$ cat config.mk
export PLATFORM = asap7
export DESIGN_NAME = rom_wb_arbiter
export DESIGN_NICKNAME = d
export VERILOG_FILES = /design/src/rtl/rom_wb_arbiter.sv
export SDC_FILE = /design/constraint.sdc
export NUM_CORES = 1
export LEC_CHECK = 0
export BUFFER_PORTS_ARGS = -buffer_cell BUFx2_ASAP7_75t_R
export CORE_ASPECT_RATIO = 1.5
export CORE_MARGIN = 2
export CORE_UTILIZATION = 40
export CORNER = TC
export DETAILED_ROUTE_END_ITERATION = 10
export PLACE_DENSITY = 0.68
export SETUP_SLACK_MARGIN = 40.0
export SLEW_MARGIN = 10
export SYNTH_ARGS = -nofsm -noshare
export SYNTH_HDL_FRONTEND = slang
export SYNTH_SLANG_ARGS = --single-unit
$ cat constraint.sdc
# times in ps, capacitances in fF
create_clock -name CLK_I -period 490 [get_ports CLK_I]
set_clock_uncertainty 5 [all_clocks]
set_input_delay 98 -clock CLK_I [delete_from_list [all_inputs] [get_ports CLK_I]]
set_output_delay 98 -clock CLK_I [all_outputs]
set_load 5 [all_outputs]
$ cat src/rtl/rom_wb_arbiter.sv
// Two-master, one-slave Wishbone arbiter sharing a registered-ack ROM between
// instruction fetch (M0) and data load (M1), with round-robin grant and timeout.
module rom_wb_arbiter #(
  parameter int ADDRESS_WIDTH = 8,
  parameter int DATA_WIDTH    = 8,
  parameter int TIMEOUT       = 15
) (
  input  logic                     CLK_I,
  input  logic                     RST_NI,
  input  logic                     M0_STB_I,
  input  logic                     M0_WE_I,
  input  logic [ADDRESS_WIDTH-1:0] M0_ADR_I,
  input  logic [DATA_WIDTH-1:0]    M0_DAT_I,
  output logic [DATA_WIDTH-1:0]    M0_DAT_O,
  output logic                     M0_ACK_O,
  output logic                     M0_ERR_O,
  input  logic                     M1_STB_I,
  input  logic                     M1_WE_I,
  input  logic [ADDRESS_WIDTH-1:0] M1_ADR_I,
  input  logic [DATA_WIDTH-1:0]    M1_DAT_I,
  output logic [DATA_WIDTH-1:0]    M1_DAT_O,
  output logic                     M1_ACK_O,
  output logic                     M1_ERR_O,
  output logic                     S_STB_O,
  output logic                     S_WE_O,
  output logic [ADDRESS_WIDTH-1:0] S_ADR_O,
  output logic [DATA_WIDTH-1:0]    S_DAT_O,
  input  logic [DATA_WIDTH-1:0]    S_DAT_I,
  input  logic                     S_ACK_I,
  output logic                     GNT_O,
  output logic                     BUSY_O
);

  localparam int CNT_W = $clog2(TIMEOUT + 1);

  typedef enum logic [1:0] {
    IDLE = 2'd0,
    REQ  = 2'd1,
    WAIT = 2'd2,
    DONE = 2'd3
  } state_t;

  state_t                   r_state, w_state_next;
  logic [CNT_W-1:0]         r_cnt, w_cnt_next;
  logic                     r_s_stb, w_s_stb_next;
  logic                     r_s_we, w_s_we_next;
  logic [ADDRESS_WIDTH-1:0] r_s_adr, w_s_adr_next;
  logic [DATA_WIDTH-1:0]    r_s_dat, w_s_dat_next;
  logic                     r_gnt, w_gnt_next;
  logic                     r_busy, w_busy_next;
  logic [DATA_WIDTH-1:0]    r_m0_dat, w_m0_dat_next;
  logic                     r_m0_ack, w_m0_ack_next;
  logic                     r_m0_err, w_m0_err_next;
  logic [DATA_WIDTH-1:0]    r_m1_dat, w_m1_dat_next;
  logic                     r_m1_ack, w_m1_ack_next;
  logic                     r_m1_err, w_m1_err_next;
  logic                     w_sel;

  // NOTE: every variable gets its hold/default value before the case statement,
  // so no path leaves one unassigned and no latch is inferred.
  always_comb begin
    w_state_next  = r_state;
    w_cnt_next    = r_cnt;
    w_s_stb_next  = r_s_stb;
    w_s_we_next   = r_s_we;
    w_s_adr_next  = r_s_adr;
    w_s_dat_next  = r_s_dat;
    w_gnt_next    = r_gnt;
    w_m0_dat_next = r_m0_dat;
    w_m1_dat_next = r_m1_dat;
    w_m0_ack_next = 1'b0;
    w_m0_err_next = 1'b0;
    w_m1_ack_next = 1'b0;
    w_m1_err_next = 1'b0;
    // On contention the master that did not win last time gets the bus.
    w_sel         = (M0_STB_I && M1_STB_I) ? ~r_gnt : M1_STB_I;

    case (r_state)
      IDLE: begin
        if (M0_STB_I || M1_STB_I) begin
          w_gnt_next   = w_sel;
          w_s_stb_next = 1'b1;
          w_s_we_next  = w_sel ? M1_WE_I  : M0_WE_I;
          w_s_adr_next = w_sel ? M1_ADR_I : M0_ADR_I;
          w_s_dat_next = w_sel ? M1_DAT_I : M0_DAT_I;
          w_state_next = REQ;
        end
      end
      REQ: begin
        w_s_stb_next = 1'b0;
        w_cnt_next   = '0;
        w_state_next = WAIT;
      end
      WAIT: begin
        if (S_ACK_I) begin
          if (r_gnt) begin
            w_m1_dat_next = S_DAT_I;
            w_m1_ack_next = 1'b1;
          end else begin
            w_m0_dat_next = S_DAT_I;
            w_m0_ack_next = 1'b1;
          end
          w_state_next = DONE;
        end else if (r_cnt == CNT_W'(TIMEOUT - 1)) begin
          w_m1_err_next = r_gnt;
          w_m0_err_next = ~r_gnt;
          w_state_next  = DONE;
        end else begin
          w_cnt_next = r_cnt + CNT_W'(1);
        end
      end
      DONE: begin
        w_state_next = IDLE;
      end
      default: begin
        w_state_next = IDLE;
      end
    endcase

    w_busy_next = (w_state_next != IDLE);
  end

  // NOTE: sequential state uses non-blocking assignments so every register
  // samples the pre-edge values computed above, independent of statement order.
  always_ff @(posedge CLK_I or negedge RST_NI) begin
    if (!RST_NI) begin
      r_state  <= IDLE;
      r_cnt    <= '0;
      r_s_stb  <= 1'b0;
      r_s_we   <= 1'b0;
      r_s_adr  <= '0;
      r_s_dat  <= '0;
      r_gnt    <= 1'b1;
      r_busy   <= 1'b0;
      r_m0_dat <= '0;
      r_m0_ack <= 1'b0;
      r_m0_err <= 1'b0;
      r_m1_dat <= '0;
      r_m1_ack <= 1'b0;
      r_m1_err <= 1'b0;
    end else begin
      r_state  <= w_state_next;
      r_cnt    <= w_cnt_next;
      r_s_stb  <= w_s_stb_next;
      r_s_we   <= w_s_we_next;
      r_s_adr  <= w_s_adr_next;
      r_s_dat  <= w_s_dat_next;
      r_gnt    <= w_gnt_next;
      r_busy   <= w_busy_next;
      r_m0_dat <= w_m0_dat_next;
      r_m0_ack <= w_m0_ack_next;
      r_m0_err <= w_m0_err_next;
      r_m1_dat <= w_m1_dat_next;
      r_m1_ack <= w_m1_ack_next;
      r_m1_err <= w_m1_err_next;
    end
  end

  assign S_STB_O  = r_s_stb;
  assign S_WE_O   = r_s_we;
  assign S_ADR_O  = r_s_adr;
  assign S_DAT_O  = r_s_dat;
  assign GNT_O    = r_gnt;
  assign BUSY_O   = r_busy;
  assign M0_DAT_O = r_m0_dat;
  assign M0_ACK_O = r_m0_ack;
  assign M0_ERR_O = r_m0_err;
  assign M1_DAT_O = r_m1_dat;
  assign M1_ACK_O = r_m1_ack;
  assign M1_ERR_O = r_m1_err;

endmodule

==> metrics.md, run 1 <==
| Metric | Value |
|---|---|
| Starting Density | 41.90% |
| Avg Cell Area, Syn | 0.1475 sq um |
| Sequential fraction of design power | 35.9% |
| Diodes inserted | 0 |
| Max-slew violations | 0 |
| Placed wire-length estimate | about 590 um |
| Yosys cell types | 29 |
| DR vias/cell | 5.482 |
| Most frequent cells in the layout | BUFx2, INVx1, DFFASRHQNx1, TIEHIx1, AO21x1 |
| Clk buf depth | 2 |
| # H-tree levels | 2 |
| First-pass GRT wire length | 1.187 mm |
| Die ar. | ~170 sq um |
| Kind of end point of the critical path | flip-flop |
| Worst-path cell chain | NAND2x2, AOI21x1, AOI22x1 |
| Clk root buf | BUFx4 |
| Critical Path Max Stage Delay | 125 ps |
| Clk slew on worst S/H paths | 27 ps |
| Final GP Congestion | 0.5595 |
| LEAKAGE | about 27 nW |
| WL M4 | approximately 90 um |
| CTS sink cnt | 46 |
| Relative slew slack | 26.78% |
| Max_cap viols | 0 |
| IO Port Bufs | 86 |
| DR iter-0 viols | 39 |
| Status | finished clean |
| Resized Gates After CTS | 0 |
| Place WS | about 150 ps |
| Nature of the critical path startpoint | flip-flop |
| Pin count of the biggest net entering global routing | 47 |
| RSZ-0062 raised after global routing | no |
| Final-stage net count | 402 |
| Crit-path leading delay family | simple AND/OR/NAND/NOR gates |
| Post-CTS setup buffers | 0 |
| Final setup fails | 0 |
| Worst slew pin tran | ~230 ps |
| Sw Pwr | 261.0 uW |
| All-Layer GR Usage | under 10% |
| Post-Route Setup TNS | 0 ps |
| Final worst slack | 168.0 ps |
| Tmin final | 322.0 ps |
| Vias in the first global route | 2350 |
| Fraction of layout cells with a size suffix above 1 | about a third |
| Routed wire length | approximately 740 um |
| Rows | 40 |
| Internal power | 325.6 uW |
| Clk pwr share | 11.1% |
| CP Data Arrival Time | 354 ps |
| Max Fclk | between 3000 and 4000 MHz |
| Leading cell type in the layout, fill and taps excluded | BUFx2 |
| WL M3 | 333 um |
| Critical path type | flip-flop to flip-flop |
| Period utilization | 65.72% |
| Die Y | around 15 um |
| Critical-path maximum fanout | 37 |
| Io pins | 87 |
| Yosys reg bits | 46 |
| Crit-path slowest cell | NAND2x2 |
| M2 wire length | between 200 and 300 um |
| Final Hold Vio Count | 0 |
| Number of routed nets with antenna violations | 0 |
| Core area | 79.90 sq um |
| Hold buffer count at CTS | 0 |
| Post-Syn Area | approximately 33 sq um |
| Synthesized instance count | ~230 |
| WP data required | 522 ps |
| Drc violations | 0 |
| Switch share | 44.49% |
| Area growth, synth to finish | 30.40% |
| Routed len/inst | 1.697 um |
| CTS tree | built |
| Remaining Overflow, GRT | 0 |
| PwrDens | about 13000 mW/mm^2 |
| Comb pwr share | 53.0% |
| Worst-skew pair later-pin latency | between 50 and 60 ps |
| Via count | 2390 |
| CTS Buf Count | 5 |
| Die width | 11.47 um |
| Min-Delay Path Class | flip-flop to flip-flop |
| FILL cells | roughly 480 |
| First drt pass iteration count | 3 |
| Warnings from Yosys | 1 |
| Worst Path Buf+Inv | 0 |
| VDD IR max | 2644 uV |
| Sequential cell area fraction in the yosys report | 52.09% |
[worst register-to-register path: stages (launching register included)]
cell,delay (ps)
DFFASRHQNx1,104
NAND2x2,126
AOI21x1,47
AOI22x1,20
[routing by layer]
| metal | up-vias | part of all wire, % | GRT usage (%) |
|---|---|---|---|
| M1 | 932 | - | - |
| M2 | 1265 | 34 | 9.842 |
| M3 | 142 | 45 | 9.820 |
| M4 | 51 | 12 | 3.479 |
| M5 | 0 | 8.4 | 3.065 |
| M6 | 0 | 0 | 0 |
| M7 | - | 0 | 0 |
[registers in the layout, summed over array words and instances, names as in the netlist, 2 cells and up]
register and count:
r_state 2, S_ADR_O 8, r_cnt 4, M0_DAT_O 8
S_DAT_O 8, M1_DAT_O 8
[path summary, 6_finish.rpt]
check / startpoint / endpoint / slack (ps) / depth (start not counted)
max reg2reg: r_state[0] / S_WE_O / 168 / 3
min: S_ADR_O[7] / S_ADR_O[7] / 51 / 1
max in group asynchronous: RST_NI / GNT_O / 323 / 1
min reg2reg: S_ADR_O[7] / S_ADR_O[7] / 51 / 1
max: r_state[0] / S_WE_O / 168 / 3
min in group asynchronous: RST_NI / M1_DAT_O[5] / 68 / 1
[stage by stage]
stage               utilization (%)  instances  hold WS (ps)  instance area, sq um  total power, mW
global route                  54.64        436         49.58                 43.65           0.6114
CTS                           54.64        436         51.67                 43.65           0.5922
global placement              53.54        428         52.24                 42.78           0.5246
detailed placement            53.54        428         51.87                 42.78           0.5281
finish                        54.64        436         51.45                 43.65           0.5866
floorplan                         -        272         50.04                 35.44           0.4630
[cells by family (layout without fill, tap and decap cells)]
logic type      after synthesis  count (layout)  synth area share, %
xor+xnor                      1               1               0.4791
compound gates               65              65                22.34
other cells                   1              46               0.1307
buf+inv                      62             146                10.80
simple gates                 51              51                13.76
flops                        46              46                52.09
fa+ha+maj                     1               1               0.3920
[power groups by stage]
stage,Clock (mW),Combinational (mW),Sequential (mW)
6_report,0.0653,0.311,0.210
5_1_grt,0.0703,0.328,0.214
4_1_cts,0.0671,0.315,0.210
3_5_place_dp,0,0.315,0.213
3_3_place_gp,0,0.311,0.213
2_1_floorplan,0,0.261,0.202
[cell usage after synthesis]
master	n	share of area, %
AO21x1	20	5.2
AOI21x1	17	5.9
AND3x1	3	0.78
OR4x1	4	1.2
OA21x2	5	1.5
AO32x1	1	0.35
AND4x1	2	0.61
AOI211x1	1	0.52
BUFx4f	1	0.35
BUFx6f	1	0.44
OAI21x1	2	0.70
AND2x2	16	4.2
NAND2x1	19	5.0
AOI22x1	17	7.4
INVx3	2	0.44
BUFx12f	2	1.6
INVx1	49	6.4
NAND2x2	1	0.44
OR2x2	1	0.26
NOR2x1	3	0.78
OR3x1	2	0.52
XNOR2x2	1	0.48
DFFASRHQNx1	46	52
INVx2	1	0.17
OA211x2	2	0.70
MAJx2	1	0.39
TIEHIx1	1	0.13
BUFx3	3	0.78
BUFx2	3	0.65
[final cells by class]
class                           instances  area (sq um)  share of cell area [%]
Multi-Input combinational cell        118         12.38                   28.36
Timing Repair Buffer                   86         6.269                   14.36
Clock buffer                            7        0.7582                   1.737
Clock inverter                          1        0.1166                  0.2672
Tap cell                               80         2.333                   5.344
Inverter                               52         2.347                   5.377
Sequential cell                        46         17.44                   39.95
Tie cell                               46         2.012                   4.609
(Power assumes the default switching activity.)
==> run 2, diff against run 1 <==
- clock period: 490 -> 310 ps (I/O delays scaled with it)
==> run 2 against run 1 <==
- power increased by 62%
- worst setup slack worse by 120 ps
- first-iteration DRC count shrank 15%
- wire length increased by 2.7%
==> metrics.md, run 2 (same netlist as run 1, synthesis figures left out) <==
| Metric | Value |
|---|---|
| Final GP Congestion | 0.5692 |
| Die Y | 15.20 um |
| Via count | 2450 |
| Kind of end point of the critical path | output port |
| Max_cap viols | 0 |
| DR vias/cell | ~5.5 |
| WL M4 | 89 um |
| CTS sink cnt | 46 |
| Final-stage net count | around 400 |
| Clk root buf | BUFx4 |
| Critical-path maximum fanout | 5 |
| Starting Density | 41.90% |
| Nature of the critical path startpoint | flip-flop |
| Period utilization | 84.62% |
| Final worst slack | roughly 48 ps |
| IO Port Bufs | 86 |
| Fin Hold WS | between 7 and 8 ps |
| Fin cells | 444 |
| Pin count of the biggest net entering global routing | 23 |
| Routed wire length | 760 um |
| Leading cell type in the layout, fill and taps excluded | BUFx2 |
| All-Layer GR Usage | roughly 5.4% |
| RSZ-0062 raised after global routing | no |
| Routed len/inst | between 1.5 and 2 um |
| Die width | ~11 um |
| Max Fclk | approximately 3800 MHz |
| Rows | 40 |
| CTS Buf Count | 5 |
| Reg2Reg Depth | 4 |
| WP data required | 243 ps |
| Worst slew pin tran | 98.68 ps |
| # H-tree levels | 2 |
| Top sig layer | M5 |
| PwrDens | approximately 21000 mW/mm^2 |
| LEAKAGE | 28.24 nW |
| Critical Path Max Stage Delay | 82 ps |
| Area growth, synth to finish | 33.49% |
| First-pass GRT wire length | 1.223 mm |
| Most frequent cells in the layout | BUFx2, INVx1, DFFASRHQNx1, TIEHIx1, AO21x1 |
| M2 wire length | ~260 um |
| Fraction of layout cells with a size suffix above 1 | 36.54% |
| Tmin final | 262.3 ps |
| Post-Route Setup TNS | 0 ps |
| Placed wire-length estimate | 642.8 um |
| Cells after DPL | 436 |
| Vias in the first global route | 2375 |
| Diodes inserted | 0 |
| Worst-path cell chain | INVx2, BUFx2 |
| Clk slew on worst S/H paths | ~25 ps |
| Die ar. | roughly 170 sq um |
| Drc violations | 0 |
| Final setup fails | 0 |
| Number of routed nets with antenna violations | 0 |
| Io pins | 87 |
| Relative slew slack | slightly below 70% |
| Critical path type | flip-flop to output port |
| Final Hold Vio Count | 0 |
| Post-CTS setup buffers | 0 |
| Clk buf depth | 2 |
| Max-slew violations | 0 |
| Status | finished clean |
| CTS tree | built |
| Hold buffer count at CTS | 0 |
| Total power | 950.3 uW |
| Crit-path slowest cell | DFFASRHQNx1 |
| WL M3 | 371 um |
| First drt pass iteration count | 4 |
| Worst-skew pair later-pin latency | roughly 57 ps |
| CP Data Arrival Time | 195 ps |
| Min-Delay Path Class | input pin to asynchronous set/reset pin |
| Place WS | between 50 and 60 ps |
| VDD IR max | approximately 4300 uV |
| DR iter-0 viols | 33 |
| Remaining Overflow, GRT | 0 |
| Core area | 79.90 sq um |
==> run 2: path summary, 6_finish.rpt <==
kind,startpoint,end,slack [ps]
max,GNT_O,GNT_O,48
min,RST_NI,M0_DAT_O[3],8
max reg2reg,r_state[0],M0_DAT_O[2],49
min reg2reg,S_DAT_O[5],S_DAT_O[5],51
max in group asynchronous,RST_NI,S_DAT_O[4],212
min in group CLK_I,S_DAT_I[1],M0_DAT_O[1],19
==> run 2: metal layers <==
metal	GRT usage [%]	vias to the layer above
M7	0	-
M1	-	948
M5	2.433	0
M6	0	0
M4	3.412	48
M2	9.672	1307
M3	11.05	147
==> run 2: what timing repair did <==
action / in CTS / in global routing
endpoints found under the setup margin: 0 / 5
resized for setup: 0 / 1
hold endpoints to repair: 0 / 0
==> run 2: final cells by class <==
class | instances | area, sq um
tie cells | 46 | 2.012
clock buffers | 8 | 0.9623
repair buffers | 94 | 7.203
flip-flops and latches | 46 | 17.44
fillers | 457 | 35.21
multi-input cells | 118 | 12.39
inverters | 52 | 2.347
well taps | 80 | 2.333
==> run 2: per-stage QoR <==
step / util, % / cell area (sq um)
after detailed placement: 54.71 / 43.71
final: 55.93 / 44.69
after global placement: 54.71 / 43.71
after floorplan: - / 35.44
after global routing: 55.93 / 44.69
after CTS: 55.91 / 44.67
==> run 2: critical path: cells and delay by family (launching register included) <==
kind,cells,cell delay (ps)
buffers and inverters,2,55
DFF,1,82
==> run 2: power breakdown <==
part	internal, mW	leakage, nW	switching (mW)
sequential	0.276	7.94	0.0479
clock	0.0566	1.21	0.0545
combinational	0.204	19.1	0.311
==> run 3, diff against run 2 <==
- PLACE_DENSITY: 0.68 -> 0.71
- clock period: 310 -> 220 ps (I/O delays scaled with it)
==> run 3 against run 2 <==
- the flow now finishes with violations (negative setup slack)
- utilization up 13 points
- critical path depth up 1
- combinational power up 100%
- register-to-register slack worse by 52 ps
- power up 72%
- sequential share of layout area down 7.4 points
- worst hold slack worse by 5.2 ps
- critical path type unchanged
- largest cell class unchanged
==> metrics.md, run 3 (same netlist as run 1, synthesis figures left out) <==
| Metric | Value |
|---|---|
| Status | finished with violations |
| Failing checks | negative setup slack |
| Worst slew pin tran | 53.34 ps |
| Max-slew violations | 0 |
| Reg2Reg Depth | 6 |
| CTS tree | built |
| Nature of the critical path startpoint | flip-flop |
| Starting Density | about two fifths |
| Final setup fails | 15 |
| Hold Path Depth | 3 |
| DP Area | about 45 sq um |
| WP data required | between 150 and 200 ps |
| Hold Crit Start | M1_DAT_I[1] |
| Critical Path Max Stage Delay | between 60 and 70 ps |
| Io pins | 87 |
| Leading cell type in the layout, fill and taps excluded | BUFx2 |
| CTS sink cnt | 46 |
| Fin Hold WS | 2.573 ps |
| RSZ-0062 raised after global routing | yes |
| Kind of end point of the critical path | output port |
| Final Hold Vio Count | 0 |
| Fin cells | 538 |
| Die Y | 15.20 um |
| Area growth, synth to finish | 64.89% |
| Origin of the worst setup path | GNT_O |
| Max_cap viols | 0 |
| Max Fclk | ~4400 MHz |
| Number of routed nets with antenna violations | 0 |
| Fraction of layout cells with a size suffix above 1 | between 50% and 60% |
| First drt pass iteration count | 2 |
| Core area | 79.90 sq um |
| Relative slew slack | around 83% |
| Total power | 1.633 mW |
| Most frequent cells in the layout | BUFx2, BUFx3, INVx1, DFFASRHQNx1, TIEHIx1 |
| PwrDens | 29580 mW/mm^2 |
| Placed wire-length estimate | ~650 um |
| Worst-skew pair later-pin latency | approximately 57 ps |
| Tmin final | 226.3 ps |
| Critical-path maximum fanout | 2 |
| Worst-path cell chain | INVx2, BUFx6f, BUFx12f |
| DR vias/cell | 5.411 |
| Routed wire length | about 910 um |
| Remaining Overflow, GRT | 0 |
| Fin area | 55.20 sq um |
| # H-tree levels | 2 |
| Die ar. | 174.4 sq um |
| CP Data Arrival Time | between 150 and 200 ps |
| DR iter-0 viols | 61 |
| Post-Route Setup TNS | -30.06 ps |
| Final-stage net count | ~500 |
| CTS Buf Count | 5 |
| WP depth | 3 |
| Pin count of the biggest net entering global routing | 25 |
| Clk root buf | BUFx4 |
| VDD IR max | 7378 uV |
| Vias in the first global route | approximately 2800 |
| Drc violations | 0 |
| RR Startpoint | GNT_O |
| Min-Delay Path Class | input pin to flip-flop |
| Critical path type | flip-flop to output port |
| Crit-path slowest cell | DFFASRHQNx1 |
| Final GP Congestion | 0.5683 |
| LEAKAGE | approximately 42 nW |
| Cells after DPL | 443 |
| Worst Path Buf+Inv | 3 |
| Clk slew on worst S/H paths | about 28 ps |
| Rows | 40 |
| Clk buf depth | 2 |
| Crit-path leading delay family | flip-flops |
| IO Port Bufs | 86 |
| Routed len/inst | 1.695 um |
| First-pass GRT wire length | around 1.4 mm |
| Final worst slack | -6.292 ps |
| All-Layer GR Usage | 6.225% |
| Place WS | -9.282 ps |
| Diodes inserted | 0 |
| Via count | approximately 2900 |
| Period utilization | 102.9% |
| Die width | 11.47 um |
| Finished Core Util | 69.09% |
[run 3: path summary, 6_finish.rpt]
path                                to  slack [ps]
max                              GNT_O          -6
max in group asynchronous  M1_DAT_O[2]         157
min in group asynchronous        GNT_O           3
min                         S_DAT_O[1]           3
max reg2reg                 S_DAT_O[1]          -3
min reg2reg                 S_DAT_O[6]          52
[run 3: layer usage]
layer | global-route usage [%] | wire length (um)
M2 | 11.21 | 286
M7 | 0 | 0
M6 | 0 | 0
M3 | 13.20 | 465
M4 | 3.906 | 122
M5 | 2.082 | 38
[run 3: cell type report]
cell class                 instances  area [sq um]
timing repair inverter             1       0.05832
clock buffer                       7        0.7582
sequential                        46         17.44
inverter                          52         2.449
fill                             385         24.70
multi-input combinational        119         13.79
tie                               46         2.012
tap                               80         2.333
clock inverter                     1        0.1166
timing repair buffer             186         16.24
[run 3: report_power, final]
group / switching (mW) / internal [mW] / total (mW) / leakage (nW)
clock: 0.0809 / 0.0642 / 0.145 / 1.06
combinational: 0.533 / 0.516 / 1.05 / 32.8
sequential: 0.0501 / 0.388 / 0.439 / 7.94
[run 3: worst min-delay path, delay by kind of cell]
| family | cells | cell delay (ps) |
|---|---|---|
| AO/OA/AOI/OAI | 2 | 22 |
| buffers and inverters | 1 | 16 |
[run 3: timing repair]
item | 4_1_cts | 5_1_grt
endpoints found under the setup margin | 84 | 85
hold buffers | 33 | 7
endpoints found under the hold margin | 37 | 6
pin swaps | 35 | 15
resized for setup | 73 | 13
setup buffers | 30 | 13
gates cloned | 4 | 0
